File: src/rtl/seg7_mux_driver_if.sv
// Bus between a display producer and the multiplexed seven-segment driver.
// The producer loads digit values; the driver returns active-low segment and enable lines.
interface seg7_mux_driver_if #(
  parameter int NUM_DIGITS = 3
);
  logic [4*NUM_DIGITS-1:0] D;
  logic [NUM_DIGITS-1:0]   DP;
  logic [NUM_DIGITS-1:0]   BLANK;
  logic                    LOAD;
  logic [7:0]              SEG;
  logic [NUM_DIGITS-1:0]   EN;

  modport master (
    output D, DP, BLANK, LOAD,
    input  SEG, EN
  );

  modport slave (
    input  D, DP, BLANK, LOAD,
    output SEG, EN
  );
endinterface

File: src/rtl/seg7_mux_driver.sv
// Time-multiplexed seven-segment driver with frame-synchronous display updates,
// optional hex decode, per-digit blanking and leading-zero suppression.
module seg7_mux_driver #(
  parameter int NUM_DIGITS  = 3,
  parameter int CLK_DIV     = 16000,
  parameter int HEX_MODE    = 1,
  parameter int LZ_SUPPRESS = 0
) (
  input  logic             CLK,
  input  logic             RST,
  seg7_mux_driver_if.slave bus
);

  localparam int PW = $clog2(CLK_DIV);
  localparam int IW = (NUM_DIGITS > 1) ? $clog2(NUM_DIGITS) : 1;
  localparam int DW = 4 * NUM_DIGITS;
  localparam logic [PW-1:0] PRESC_LAST = PW'(CLK_DIV - 1);
  localparam logic [IW-1:0] IDX_LAST   = IW'(NUM_DIGITS - 1);

  logic [PW-1:0]         r_presc;
  logic [IW-1:0]         r_idx;
  logic                  r_pend;
  logic [DW-1:0]         r_hold_d;
  logic [NUM_DIGITS-1:0] r_hold_dp;
  logic [NUM_DIGITS-1:0] r_hold_bl;
  logic [DW-1:0]         r_disp_d;
  logic [NUM_DIGITS-1:0] r_disp_dp;
  logic [NUM_DIGITS-1:0] r_disp_bl;
  logic [7:0]            r_seg_p1;
  logic [NUM_DIGITS-1:0] r_en_p1;

  logic                  w_tick;
  logic                  w_frame;
  logic [3:0]            w_code;
  logic                  w_dp;
  logic                  w_bl;
  logic                  w_lz;
  logic [NUM_DIGITS-1:0] w_lz_vec;
  logic [7:0]            w_seg_next;
  logic [NUM_DIGITS-1:0] w_en_next;

  // Segment pattern {a..g} for a 4-bit code, dp appended as active-low bit 0.
  function automatic logic [7:0] seg_decode(input logic [3:0] code, input logic dp);
    logic [6:0] pat;
    case (code)
      4'h0:    pat = 7'b0000001;
      4'h1:    pat = 7'b1001111;
      4'h2:    pat = 7'b0010010;
      4'h3:    pat = 7'b0000110;
      4'h4:    pat = 7'b1001100;
      4'h5:    pat = 7'b0100100;
      4'h6:    pat = 7'b0100000;
      4'h7:    pat = 7'b0001111;
      4'h8:    pat = 7'b0000000;
      4'h9:    pat = 7'b0000100;
      4'hA:    pat = 7'b0001000;
      4'hB:    pat = 7'b1100000;
      4'hC:    pat = 7'b0110001;
      4'hD:    pat = 7'b1000010;
      4'hE:    pat = 7'b0110000;
      default: pat = 7'b0111000;
    endcase
    if (HEX_MODE == 0 && code > 4'd9) begin
      return 8'hFE;
    end
    return {pat, ~dp};
  endfunction

  assign w_tick  = (r_presc == PRESC_LAST);
  assign w_frame = w_tick && (r_idx == IDX_LAST);

  // A digit is a leading zero when it and every digit above it are zero.
  always_comb begin
    logic v_zero;
    w_lz_vec = '0;
    v_zero   = 1'b1;
    for (int k = NUM_DIGITS - 1; k >= 1; k--) begin
      v_zero      = v_zero & (r_disp_d[4*k +: 4] == 4'd0);
      w_lz_vec[k] = v_zero;
    end
  end

  always_comb begin
    w_code    = '0;
    w_dp      = 1'b0;
    w_bl      = 1'b0;
    w_lz      = 1'b0;
    w_en_next = '1;
    for (int k = 0; k < NUM_DIGITS; k++) begin
      if (r_idx == IW'(k)) begin
        w_code       = r_disp_d[4*k +: 4];
        w_dp         = r_disp_dp[k];
        w_bl         = r_disp_bl[k];
        w_lz         = w_lz_vec[k];
        w_en_next[k] = 1'b0;
      end
    end
  end

  assign w_seg_next = (w_bl || (LZ_SUPPRESS != 0 && w_lz)) ? 8'hFF : seg_decode(w_code, w_dp);

  // Stage p0: prescaler, digit index, holding and display registers
  always_ff @(posedge CLK) begin
    if (RST) begin
      r_presc   <= '0;
      r_idx     <= '0;
      r_pend    <= 1'b0;
      r_hold_d  <= '0;
      r_hold_dp <= '0;
      r_hold_bl <= '0;
      r_disp_d  <= '0;
      r_disp_dp <= '0;
      r_disp_bl <= '0;
    end else begin
      r_presc <= w_tick ? '0 : r_presc + 1'b1;
      if (w_tick) begin
        r_idx <= (r_idx == IDX_LAST) ? '0 : r_idx + 1'b1;
      end
      if (bus.LOAD) begin
        r_hold_d  <= bus.D;
        r_hold_dp <= bus.DP;
        r_hold_bl <= bus.BLANK;
      end
      // Display only changes on a frame boundary so a frame never tears.
      if (w_frame) begin
        if (bus.LOAD) begin
          r_disp_d  <= bus.D;
          r_disp_dp <= bus.DP;
          r_disp_bl <= bus.BLANK;
        end else if (r_pend) begin
          r_disp_d  <= r_hold_d;
          r_disp_dp <= r_hold_dp;
          r_disp_bl <= r_hold_bl;
        end
        r_pend <= 1'b0;
      end else if (bus.LOAD) begin
        r_pend <= 1'b1;
      end
    end
  end

  // Stage p1: registered segment and enable outputs
  always_ff @(posedge CLK) begin
    if (RST) begin
      r_seg_p1 <= 8'hFF;
      r_en_p1  <= '1;
    end else begin
      r_seg_p1 <= w_seg_next;
      r_en_p1  <= w_en_next;
    end
  end

  assign bus.SEG = r_seg_p1;
  assign bus.EN  = r_en_p1;

endmodule

File: src/flat_wrapper.sv
// flat-port wrapper written by rule: the top's interface ports become plain ports
module seg7_mux_driver_flat 
#(
  parameter int NUM_DIGITS  = 3,
  parameter int CLK_DIV     = 16000,
  parameter int HEX_MODE    = 1,
  parameter int LZ_SUPPRESS = 0
)
  (CLK, RST, bus_D, bus_DP, bus_BLANK, bus_LOAD, bus_SEG, bus_EN);
  seg7_mux_driver_if #(.NUM_DIGITS(NUM_DIGITS)) bus_i ();
  input  logic CLK;
  input  logic RST;
  input wire logic [$bits(bus_i.D)-1:0] bus_D;
  input wire logic [$bits(bus_i.DP)-1:0] bus_DP;
  input wire logic [$bits(bus_i.BLANK)-1:0] bus_BLANK;
  input wire logic [$bits(bus_i.LOAD)-1:0] bus_LOAD;
  output wire logic [$bits(bus_i.SEG)-1:0] bus_SEG;
  output wire logic [$bits(bus_i.EN)-1:0] bus_EN;
  assign bus_i.D = bus_D;
  assign bus_i.DP = bus_DP;
  assign bus_i.BLANK = bus_BLANK;
  assign bus_i.LOAD = bus_LOAD;
  assign bus_SEG = bus_i.SEG;
  assign bus_EN = bus_i.EN;
  seg7_mux_driver #(.NUM_DIGITS(NUM_DIGITS), .CLK_DIV(CLK_DIV), .HEX_MODE(HEX_MODE), .LZ_SUPPRESS(LZ_SUPPRESS)) u_core (.CLK(CLK), .RST(RST), .bus(bus_i));
endmodule
File: config.mk
export PLATFORM = asap7
export DESIGN_NAME = seg7_mux_driver_flat
export DESIGN_NICKNAME = d
export VERILOG_FILES = /design/src/rtl/seg7_mux_driver_if.sv /design/src/rtl/seg7_mux_driver.sv /design/src/flat_wrapper.sv
export SDC_FILE = /design/constraint.sdc
export NUM_CORES = 1
export LEC_CHECK = 0
export BUFFER_PORTS_ARGS = -buffer_cell BUFx2_ASAP7_75t_R
export CAP_MARGIN = 30
export CORE_UTILIZATION = 59
export CORNER = WC
export DETAILED_ROUTE_END_ITERATION = 8
export PLACE_DENSITY_LB_ADDON = 0.1
export SLEW_MARGIN = 20
export SYNTH_ARGS = -nofsm -noshare
export SYNTH_HDL_FRONTEND = slang
export SYNTH_SLANG_ARGS = --single-unit
File: constraint.sdc
# times in ps, capacitances in fF
create_clock -name CLK -period 940 [get_ports CLK]
set_input_delay 188 -clock CLK [delete_from_list [all_inputs] [get_ports CLK]]
set_output_delay 188 -clock CLK [all_outputs]
set_load 0.5 [all_outputs]
Yosys cells after proc, flatten, opt, wreduce, memory -nomap -nowiden
Memory sizes are Yosys's and may differ from the RTL's. A register that Yosys moved wholly into a read port is not among the register bits.
Cells that the tools add are included.
{ "totals": {"register_bits": 64, "latch_bits": 0, "ram_bits": 0, "rom_bits": 112, "in_bits": 21, "output_inout_bits": 11, "word_cells": 44, "n_memories": 1} }
{ "mem_list": {"columns": ["memory", "depth", "word_bits", "read_ports", "rd_ports_with_merged_regs", "write_ports", "line", "source"], "rows": [
  ["(no name shown)", 16, 7, 1, 1, 0, "seg7_mux_driver.sv:45", "case (code)"]
]} }
{ "op_classes": {"add_sub_neg": 2, "mul": 0, "div_mod_pow": 0, "n_lt_le_gt_ge": 0, "eq_ne": 3, "shift": 0, "mux": 19, "bitwise_logic": 1, "n_reduce_logical": 7} }
{ "ops": {"columns": ["operator", "n"], "rows": [
  ["12-bit 2-to-1 mux", 2],
  ["14-bit by 1-bit adder with 14-bit output, second input constant", 1],
  ["14-bit == test, second input constant", 1],
  ["3-bit 2-to-1 mux", 4],
  ["4-bit 2-to-1 mux", 3],
  ["1-bit 2-to-1 mux", 9],
  ["2-bit OR reduction", 3],
  ["2-bit by 1-bit adder with 2-bit output, second input constant", 1],
  ["2-bit by 1-bit == test with 1-bit output, second input constant", 1],
  ["2-bit == test, second input constant", 1],
  ["2-bit logical NOT", 1],
  ["2-bit 2-to-1 mux", 1],
  ["2-bit AND reduction", 1],
  ["2-bit nonzero test", 1],
  ["1-bit logical AND", 1],
  ["1-bit inverter", 1]
]} }

Longest topological paths before layout
Gate-level depths: netlist (run 1).
{ "logic_depth": {"ltp_word": 5, "depth_mapped": 7, "ltp_nobuf": 5} }

Least setup slack after synthesis (run 1)
OpenSTA, ideal clock, no wires.
{ "synth_path": {"path_kind": "register to register", "startpoint": "register u_core.r_presc[0]", "endpoint": "register u_core.r_disp_d[6]", "setup_ps": 28.2, "arrival_ps": 458.3, "required_ps": 911.8, "slack_ps": 453.4, "path_stages_with_launch": 8, "path_buffers": 2, "period_less_slack_ps": 486.6, "cell_sequence": "DFFHQNx1 -> OR5x1 -> OR3x1 -> OR5x1 -> BUFx3 -> BUFx6f -> OAI21x1 -> OA21x2"} }
{ "synth_between": {"elab_chain_cells": 3} }
{ "synth_rtl": {"columns": ["element", "line", "source"], "rows": [
  ["from (decl)", "seg7_mux_driver.sv:20", "logic [PW-1:0] r_presc;"],
  ["from (signal assigned)", "seg7_mux_driver.sv:115", "r_presc <= w_tick ? '0 : r_presc + 1'b1;"],
  ["14-bit == test", "seg7_mux_driver.sv:69", "assign w_tick = (r_presc == PRESC_LAST);"],
  ["1-bit logical AND", "seg7_mux_driver.sv:70", "assign w_frame = w_tick && (r_idx == IDX_LAST);"],
  ["2-bit AND reduction (no line)", null, null],
  ["to (signal assigned)", "seg7_mux_driver.sv:127", "r_disp_d <= bus.D;"],
  ["to (signal assigned)", "seg7_mux_driver.sv:131", "r_disp_d <= r_hold_d;"],
  ["to (decl)", "seg7_mux_driver.sv:26", "logic [DW-1:0] r_disp_d;"]
]} }
Every way passes these cells.
A chain may end at the register's enable or synchronous reset.

Worst setup path in the final report (run 1)
{ "layout_path": {"startpoint": "register u_core.r_presc[0]", "endpoint": "register u_core.r_disp_d[1]"} }
Same word-level chain as after synthesis.

==> results of run 1 <==
-- final timing paths --
check             cells after the start  slack (ps)           startpoint                   to
hold reg to reg                       2          98  u_core.r_disp_bl[2]  u_core.r_disp_bl[2]
setup reg to reg                      8         324    u_core.r_presc[0]   u_core.r_disp_d[1]
hold / removal                        2          98  u_core.r_disp_bl[2]  u_core.r_disp_bl[2]
setup / recovery                      8         324    u_core.r_presc[0]   u_core.r_disp_d[1]
-- cell families after synthesis --
group / count (synthesis) / share of synthesized area [%]
flip-flops: 64 / 44.3
AND/OR/NAND/NOR: 88 / 18.7
buffers and inverters: 63 / 9.62
AO/OA/AOI/OAI: 89 / 25.9
adder cells (fa/ha/maj): 1 / 0.311
XOR/XNOR: 3 / 1.14
-- final cells by class --
type	count	area (µm²)	area share, %
Inverter	24	1.08	2.37
Tap cell	62	1.81	3.98
Timing Repair Buffer	34	2.58	5.68
Sequential cell	64	18.7	41.1
Clock buffer	14	1.69	3.72
Multi-Input combinational cell	181	19.4	42.8
Clock inverter	2	0.175	0.385
-- worst register-to-register path: cells and delay by family (launching register included) --
kind / cells / stage delay [ps]
buffers and inverters: 3 / 153
DFF: 1 / 116
AOI/OAI and AO/OA: 2 / 63
and+or+nand+nor: 3 / 265
-- synthesized netlist by cell type, types with 7 or more instances --
library cell	n
AND2x2	9
AND3x1	15
BUFx2	35
DFFHQNx1	64
INVx1	23
NAND2x1	32
OA211x2	26
OA21x2	18
OAI21x1	22
OR2x2	7
OR3x1	10
-- sequential cells by signal (all words and copies together) (netlist names), 3 cells and up --
name              cells
u_core.bus.EN         3
u_core.r_disp_d      12
u_core.r_disp_bl      3
u_core.r_disp_dp      3
u_core.r_hold_dp      3
u_core.bus.SEG        8
u_core.r_hold_bl      3
u_core.r_presc       14
u_core.r_hold_d      12
-- through the flow --
stage          setup WS (ps)  std cells  hold WS (ps)
3_3_place_gp             242        363          99.4
3_5_place_dp             234        363           100
5_1_grt                  305        381           102
4_1_cts                  321        379          98.9
2_1_floorplan            453        308          95.5
6_report                 324        381          97.7
-- report_power, final --
group | leakage (nW) | internal (W) | switching [W]
clock network | 32.5 | 0.0000260 | 0.0000228
registers | 176 | 0.0000646 | 0.00000100
logic | 377 | 0.00000387 | 0.00000336
total | 585 | 0.0000945 | 0.0000272
-- per-layer routing --
metal | part of all wire, % | up-vias | global-route usage, %
M3 | 46 | 88 | 12.9
M6 | 0 | 0 | 0
M4 | 7.0 | 19 | 3.45
M2 | 44 | 1324 | 15.0
M5 | 3.2 | 0 | 2.60
M7 | 0 | - | 0
M1 | - | 1066 | -
==> metrics.md, run 1 <==
| Metric | Value |
|---|---|
| Maximum clock path buffer count | `2` |
| Mapped Nets | `329` |
| Crit Path Max Fanout | `20` |
| Routed Antenna Nets | `0` |
| Wl on M2 | `256 µm` |
| Worst VDD drop | `0.854 mV` |
| Hold_buf cts | `0` |
| Static Leak | `585 nW` |
| Status | `complete, no violations` |
| Routed wl M4 | `41 µm` |
| CP Cell Sequence | `OR5x1, OR3x1, OR5x1, BUFx4f, BUFx4f, BUFx3, OAI21x1, OA21x2` |
| Io pins | `32` |
| CTS-repair resized insts | `0` |
| Die Ht | `10.5 µm` |
| Commonest non-fill, non-tap cell in the layout | `DFFHQNx1` |
| Max cap viols | `0` |
| Worst min path class | `reg2reg` |
| Postcts setup bufs | `0` |
| Max Fclk | `1.62 GHz` |
| Setup_tns | `0 ps` |
| Arrival @ worst endpoint | `690 ps` |
| Share of cells above drive strength 1 | `38.2%` |
| Hold Fails Final Rpt | `0` |
| TritonCTS clock tree | `built` |
| Site Rows | `31` |
| Pre-antenna DRT Iters | `4` |
| Design Area, Final | `45.4 µm²` |
| Top cells by area, synth | `DFFHQNx1, OA211x2, NAND2x1, OAI21x1, BUFx2` |
| Crit path max-delay family | `simple AND/OR/NAND/NOR gates` |
| First-pass GRT wire length | `990 µm` |
| Die Wd | `10.5 µm` |
| Dpl cell area | `43.3 µm²` |
| Antenna diodes | `0` |
| Final setup violation count | `0` |
| DRT iter0 DRCs | `92` |
| Critical path class | `reg2reg` |
| Crit-path max cell delay | `116 ps` |
| DRT Wirelength | `586 µm` |
| Synth Flop Type | `DFFHQNx1` |
| Slew HR | `29.8%` |
| DRC violations left | `0` |
| Mapped Cells | `308` |
| Crit. End Element | `flip-flop` |
| Actual slew at the worst max-slew pin | `225 ps` |
| Final period utilization | `65.6%` |
| Gr usage total | `6.90%` |
| Die footprint | `109 µm²` |
| DR vias/cell | `6.55` |
| PD cells | `2690 nW/µm²` |
| Total power | `0.000122 W` |
| P&R area growth vs syn | `7.78%` |
| Effective utilization at floorplan | `59.8%` |
| Largest net degree at the start of global routing | `39` |
| Req. time, crit path | `1013 ps` |
| TritonCTS Buffers | `9` |
| Most frequent cells in the layout | `DFFHQNx1, BUFx2, NAND2x1, OA211x2` |
| CP startpoint kind | `flip-flop` |
| H-Tree Depth | `3` |
| Syn Area/Cell | `0.137 µm²` |
| Synthesized flop and latch total | `64` |
| Sequential-to-total area share from yosys stat | `44.3%` |
| Core area | `70.5 µm²` |
| DR WL/cell | `1.54 µm` |
| Max Slew Vio Count | `0` |
| Clk slew on worst S/H paths | `49 ps` |
| Cell variety after synth | `29` |
| Final GP Congestion | `0.549` |
| Core Util, Final | `64.4%` |
| RSZ-0062 raised after global routing | `false` |
| Via count | `2497` |
| GRT overflow | `0` |
| FFs w/ async S/R, synth | `0%` |
| Clock Skews | `10.7 ps` |
| Slowest stage cell on the critical path | `DFFHQNx1` |
| # clock sinks | `64` |
| # fillers | `391` |
| Final layout net count | `335` |
| Cell accounting for the most synthesized area | `DFFHQNx1` |
| Routed length on M3 | `268 µm` |
| Root Buffer | `BUFx2` |
| IO Port Bufs | `31` |
| Buf/Inv on CP | `3` |
| Vias in the first global route | `2336` |
| DP Wirelength | `428 µm` |
| Post-route minimum period | `616 ps` |
| Mapped Area | `42.2 µm²` |
| Yosys Warn Count | `1` |
| Worst skew pair latency | `96 ps` |
| Yosys top cell area share | `44.3%` |
Note: power is estimated with default switching activity, not from simulation.
==> inputs of run 2 (changes only) <==
ABC_AREA = 1   (was unset)
clock period = 630 ps   (was 940 ps; I/O delays follow)
==> run 2 against run 1 <==
  * Setup slack worse by 140 ps
  * Sequential cell count is the same
  * Non-clock buffer count stayed put
  * Largest cell class unchanged
  * Largest power group unchanged
  * Combinational power rose by 94%
  * Highest routed layer unchanged
  * Critical endpoint is now u_core.r_disp_dp[2]
  * Worst hold slack got worse by 7.9 ps
  * Critical path depth is 2 lower
  * Clock-buffer cell count increased by 1
==> metrics.md, run 2 <==
| Metric | Value |
|---|---|
| Yosys Warn Count | `1` |
| Max Slew Vio Count | `0` |
| Slew HR | `39.4%` |
| Crit path launch | `u_core.r_idx[0]` |
| Top cells by area, synth | `DFFHQNx1, NOR2x1, OAI21x1, NAND3x1, AOI21x1` |
| Effective utilization at floorplan | `60.4%` |
| Switch share | `24.9%` |
| Mapped Cells | `367` |
| Share of power burned in registers | `56.5%` |
| Crit Path Max Fanout | `18` |
| Cell variety after synth | `30` |
| First-pass GRT wire length | `1230 µm` |
| Stages on the worst setup path | `6` |
| Share of cells above drive strength 1 | `24.3%` |
| Sequential-to-total area share from yosys stat | `38.4%` |
| DP Wirelength | `520 µm` |
| Final Hold Slack | `89.8 ps` |
| Reg2Reg Depth | `6` |
| Synth Flop Type | `DFFHQNx1` |
| RSZ-0062 raised after global routing | `false` |
| CP Cell Sequence | `INVx2, NOR2x2, INVx1, NOR3x2, NAND3x1, AOI21x1` |
| Crit path max-delay family | `simple AND/OR/NAND/NOR gates` |
| Clk slew on worst S/H paths | `50 ps` |
| CTS-repair resized insts | `0` |
| DRC violations left | `0` |
| Arrival @ worst endpoint | `513 ps` |
| Hold Fails Final Rpt | `0` |
| Largest registers | `u_core.r_presc (14), u_core.r_disp_d (12), u_core.r_hold_d (12)` |
| DR vias/cell | `6.18` |
| DR WL/cell | `1.50 µm` |
| R2r setup slk | `188 ps` |
| CP startpoint kind | `flip-flop` |
| Synthesized flop and latch total | `64` |
| TritonCTS clock tree | `built` |
| TritonCTS Buffers | `9` |
| Top-count cell post-synth | `DFFHQNx1` |
| FFs w/ async S/R, synth | `0%` |
| Critical path class | `reg2reg` |
| Crit path capture | `u_core.r_disp_dp[2]` |
| Die Ht | `11.1 µm` |
| IO Port Bufs | `31` |
| Die footprint | `123 µm²` |
| Slowest stage cell on the critical path | `DFFHQNx1` |
| Largest net degree at the start of global routing | `27` |
| Commonest non-fill, non-tap cell in the layout | `DFFHQNx1` |
| Status | `complete, no violations` |
| Site Rows | `33` |
| Die Wd | `11.1 µm` |
| H-Tree Depth | `3` |
| Final GP Congestion | `0.542` |
| P&R area growth vs syn | `9.85%` |
| Root Buffer | `BUFx2` |
| Top reg by flops | `u_core.r_presc` |
| Most frequent cells in the layout | `DFFHQNx1, NOR2x1, BUFx2, INVx1, OAI21x1` |
| Final period utilization | `70.2%` |
| Critical R2R Launch | `u_core.r_idx[0]` |
| Mapped Area | `48.6 µm²` |
| Actual slew at the worst max-slew pin | `194 ps` |
| P_sw | `0.0000429 W` |
| Max cap viols | `0` |
| Final setup violation count | `0` |
| Final cell count without fillers | `470` |
| Total power | `0.000172 W` |
| Dpl cell area | `51.9 µm²` |
| Crit. End Element | `flip-flop` |
| Clock Skews | `9.67 ps` |
| Max Fclk | `2.26 GHz` |
| Clock power share | `34.9%` |
| Mapped Nets | `388` |
| Post-route minimum period | `442 ps` |
| DRT Wirelength | `703 µm` |
| RR Endpoint | `u_core.r_disp_dp[2]` |
| Req. time, crit path | `701 ps` |
| Max FFs per register | `14` |
| Buf/Inv on CP | `2` |
| Worst skew pair latency | `95 ps` |
| GRT overflow | `0` |
| Crit-path max cell delay | `126 ps` |
| Via count | `2904` |
| Antenna diodes | `0` |
| Hold_buf cts | `0` |
| Core area | `80.4 µm²` |
| Pre-antenna DRT Iters | `3` |
| Io pins | `32` |
| Maximum clock path buffer count | `2` |
| Placed insts | `454` |
| Most frequent cells after synthesis | `DFFHQNx1, NOR2x1, INVx1, OAI21x1, AO21x1` |
| Routed Antenna Nets | `0` |
| Postcts setup bufs | `0` |
| Worst min path class | `in2reg` |
| PD cells | `3230 nW/µm²` |
| Vias in the first global route | `2861` |
| DRT iter0 DRCs | `75` |
| Worst VDD drop | `1.04 mV` |
| Cell accounting for the most synthesized area | `DFFHQNx1` |
| Yosys top cell area share | `38.4%` |
| Combinational Power Share | `8.6%` |
| # clock sinks | `64` |
| Design Area, Final | `53.3 µm²` |
| Setup_tns | `0 ps` |
| Static Leak | `606 nW` |
| Syn Area/Cell | `0.132 µm²` |
| Cell Int Power | `0.000129 W` |
| Final layout net count | `420` |
| Gr usage total | `7.66%` |
run 2: cells by family (layout without fill, tap and decap cells):
family	Yosys count	count (layout)	share of synthesized area, %
AND/OR/NAND/NOR	145	145	32.9
flip-flops	64	64	38.4
AO/OA/AOI/OAI	92	92	20.6
XOR/XNOR	3	3	0.991
buffers and inverters	63	100	7.11
run 2: worst min-delay path by stage:
stage                              startpoint                  end  slack (ps)  cells after the start
after floorplan           u_core.r_disp_bl[1]  u_core.r_disp_bl[1]          90                      3
after global placement     u_core.r_disp_d[0]   u_core.r_disp_d[0]          94                      3
after detailed placement  u_core.r_disp_bl[1]  u_core.r_disp_bl[1]          95                      3
after CTS                        bus_BLANK[2]  u_core.r_hold_bl[2]          88                      3
after global routing                bus_DP[2]  u_core.r_hold_dp[2]          81                      3
final                            bus_BLANK[2]  u_core.r_hold_bl[2]          90                      3
run 2: power by group through the flow:
stage	combinational, W	clock [W]	sequential (W)
after CTS	0.0000149	0.0000606	0.0000974
final	0.0000148	0.0000602	0.0000974
after global routing	0.0000156	0.0000641	0.0000975
after detailed placement	0.0000148	0	0.000101
after global placement	0.0000148	0	0.000101
after floorplan	0.0000121	0	0.000101
run 2: worst register-to-register path, delay by kind of cell (launching register included):
| family | cells | stage delay [ps] |
|---|---|---|
| DFF | 1 | 126 |
| buffers and inverters | 2 | 76 |
| AOI/OAI and AO/OA | 1 | 24 |
| and+or+nand+nor | 3 | 194 |
run 2: final cells by class:
cell class                      count  area (µm²)
Fill cell                         443        27.0
Multi-Input combinational cell    240        26.4
Sequential cell                    64        18.7
Timing Repair Buffer               34        2.48
Inverter                           50        2.36
Tap cell                           66        1.92
Clock buffer                       15        1.40
Clock inverter                      1      0.0729
run 2: through the flow:
step,util (%),worst slack (ps)
floorplan,-,221
global placement,64.6,143
detailed placement,64.6,135
CTS,66.4,189
global route,66.4,170
finish,66.4,188
run 2: layer usage:
| metal | vias up | wire, µm | global-route usage [%] |
|---|---|---|---|
| M7 | - | 0 | 0 |
| M6 | 0 | 0 | 0 |
| M5 | 0 | 19 | 2.63 |
| M4 | 19 | 45 | 2.99 |
| M3 | 94 | 337 | 14.1 |
| M2 | 1549 | 300 | 17.9 |
| M1 | 1242 | - | - |
==> inputs of run 3 (changes only) <==
clock period = 455 ps   (was 630 ps; I/O delays follow)
==> run 3 against run 2 <==
  * Core utilization up 2.1 points
  * Via count down 0.45%
  * Final cell count up 1.5%
  * First-iteration DRC count down 48%
  * Fmax up 2.7%
  * Sequential power up 39%
  * Clock power up 110%
  * Critical path type unchanged
==> metrics.md, run 3 (synthesis gave the netlist of run 2 again) <==
| Metric | Value |
|---|---|
| Seq. cell area | `18.7 µm²` |
| Largest net degree at the start of global routing | `27` |
| Max Fclk | `2.32 GHz` |
| Via count | `2891` |
| Postcts setup bufs | `0` |
| Max cap viols | `0` |
| M2 track demand over resource | `17.5%` |
| Crit. End Element | `flip-flop` |
| Slew HR | `45.4%` |
| Final GP Congestion | `0.530` |
| DR WL/cell | `1.42 µm` |
| Arrival @ worst endpoint | `505 ps` |
| H-Tree Depth | `3` |
| Total power | `0.000283 W` |
| Max FFs per register | `14` |
| Hold_buf cts | `0` |
| Core area | `80.4 µm²` |
| Status | `complete, no violations` |
| Maximum clock path buffer count | `2` |
| TritonCTS clock tree | `built` |
| Top reg by flops | `u_core.r_presc` |
| CTS-repair resized insts | `0` |
| First-pass GRT wire length | `1200 µm` |
| Final setup violation count | `0` |
| Worst min path class | `in2reg` |
| Io pins | `32` |
| DR vias/cell | `6.06` |
| IO Port Bufs | `31` |
| Final period utilization | `94.6%` |
| Critical path class | `reg2reg` |
| Final layout net count | `427` |
| DRC violations left | `0` |
| Placed insts | `461` |
| Req. time, crit path | `530 ps` |
| Die footprint | `123 µm²` |
| Busiest grt layer | `M2` |
| Clock Skews | `9.83 ps` |
| DP Wirelength | `521 µm` |
| # clock sinks | `64` |
| Gr usage total | `7.50%` |
| Final Hold Slack | `50.3 ps` |
| RSZ-0062 raised after global routing | `false` |
| Antenna diodes | `0` |
| Clk slew on worst S/H paths | `57 ps` |
| CP startpoint kind | `flip-flop` |
| TritonCTS Buffers | `9` |
| Crit Path Max Fanout | `8` |
| Die Wd | `11.1 µm` |
| PD cells | `5140 nW/µm²` |
| Final cell count without fillers | `477` |
| Post-route minimum period | `430 ps` |
| P&R area growth vs syn | `13.4%` |
| GRT overflow | `0` |
| M4 Usage GRT | `2.89%` |
| Setup_tns | `0 ps` |
| DRT Wirelength | `676 µm` |
| Share of cells above drive strength 1 | `25.5%` |
| # fillers | `437` |
| Most frequent cells in the layout | `DFFHQNx1, NOR2x1, BUFx2, INVx1, OAI21x1` |
| Pre-antenna DRT Iters | `2` |
| Routed Antenna Nets | `0` |
| Largest registers | `u_core.r_presc (14), u_core.r_disp_d (12), u_core.r_hold_d (12)` |
| Root Buffer | `BUFx2` |
| Hold Fails Final Rpt | `0` |
| Effective utilization at floorplan | `60.4%` |
| Worst VDD drop | `1.89 mV` |
| Vias in the first global route | `2790` |
| M3 Use GR | `13.9%` |
| Static Leak | `652 nW` |
| Die Ht | `11.1 µm` |
| Max Slew Vio Count | `0` |
| DRT iter0 DRCs | `39` |
| Multi-input logic area | `26.4 µm²` |
| Actual slew at the worst max-slew pin | `175 ps` |
| Commonest non-fill, non-tap cell in the layout | `DFFHQNx1` |
| Worst skew pair latency | `97 ps` |
| Site Rows | `33` |
[run 3: cell types whose count changed in the layout (fill, tap and decap cells not counted)]
cell and delta:
INVx3 +1, INVx5 +1, BUFx24 +3, BUFx6f +3, BUFx3 +2, BUFx4f -4
BUFx2 +1
[run 3: cell type report]
| class | instances | area share (%) |
|---|---|---|
| multi-input cells | 240 | 48.0 |
| clock buffers | 13 | 3.95 |
| flip-flops and latches | 64 | 33.9 |
| clock inverters | 3 | 0.450 |
| well taps | 66 | 3.50 |
| inverters | 50 | 4.29 |
| repair buffers | 41 | 5.88 |
[run 3: path summary, 6_finish.rpt]
| path | from | endpoint | slack [ps] | depth (start not counted) |
|---|---|---|---|---|
| worst max-delay path | u_core.r_idx[0] | u_core.bus.SEG[4] | 25 | 8 |
| worst min-delay path | bus_D[4] | u_core.r_hold_d[4] | 50 | 3 |
| worst max register to register | u_core.r_idx[0] | u_core.bus.SEG[4] | 25 | 8 |
| worst min register to register | u_core.r_disp_dp[0] | u_core.r_disp_dp[0] | 93 | 3 |
[run 3: worst max-delay path: stages (launching register included)]
cell      delay [ps]
DFFHQNx1         126
INVx2             33
NOR2x2            50
NAND2x1           38
NAND3x2           49
INVx2             47
AOI21x1           30
AOI21x1           21
OAI21x1           14
[run 3: per-layer routing]
metal / up-vias / share of wire, % / wire (µm)
M7: - / 0 / 0
M6: 0 / 0 / 0
M5: 0 / 2.8 / 19
M4: 23 / 7.1 / 48
M3: 102 / 47 / 317
M2: 1510 / 43 / 290
M1: 1256 / - / -
[run 3: power breakdown]
part           total [W]  switching, W  internal [W]
registers       0.000135    0.00000167      0.000133
clock network   0.000128     0.0000509     0.0000770
logic          0.0000205     0.0000117    0.00000832
total           0.000283     0.0000643      0.000218
[run 3: per-stage QoR]
step	worst slack (ps)	area [µm²]	util, %
3_3_place_gp	42.1	52.6	65.5
5_1_grt	5.73	55.1	68.5
2_1_floorplan	54.0	48.6	-
3_5_place_dp	30.8	52.6	65.5
6_report	24.7	55.1	68.5
4_1_cts	22.2	55.1	68.5
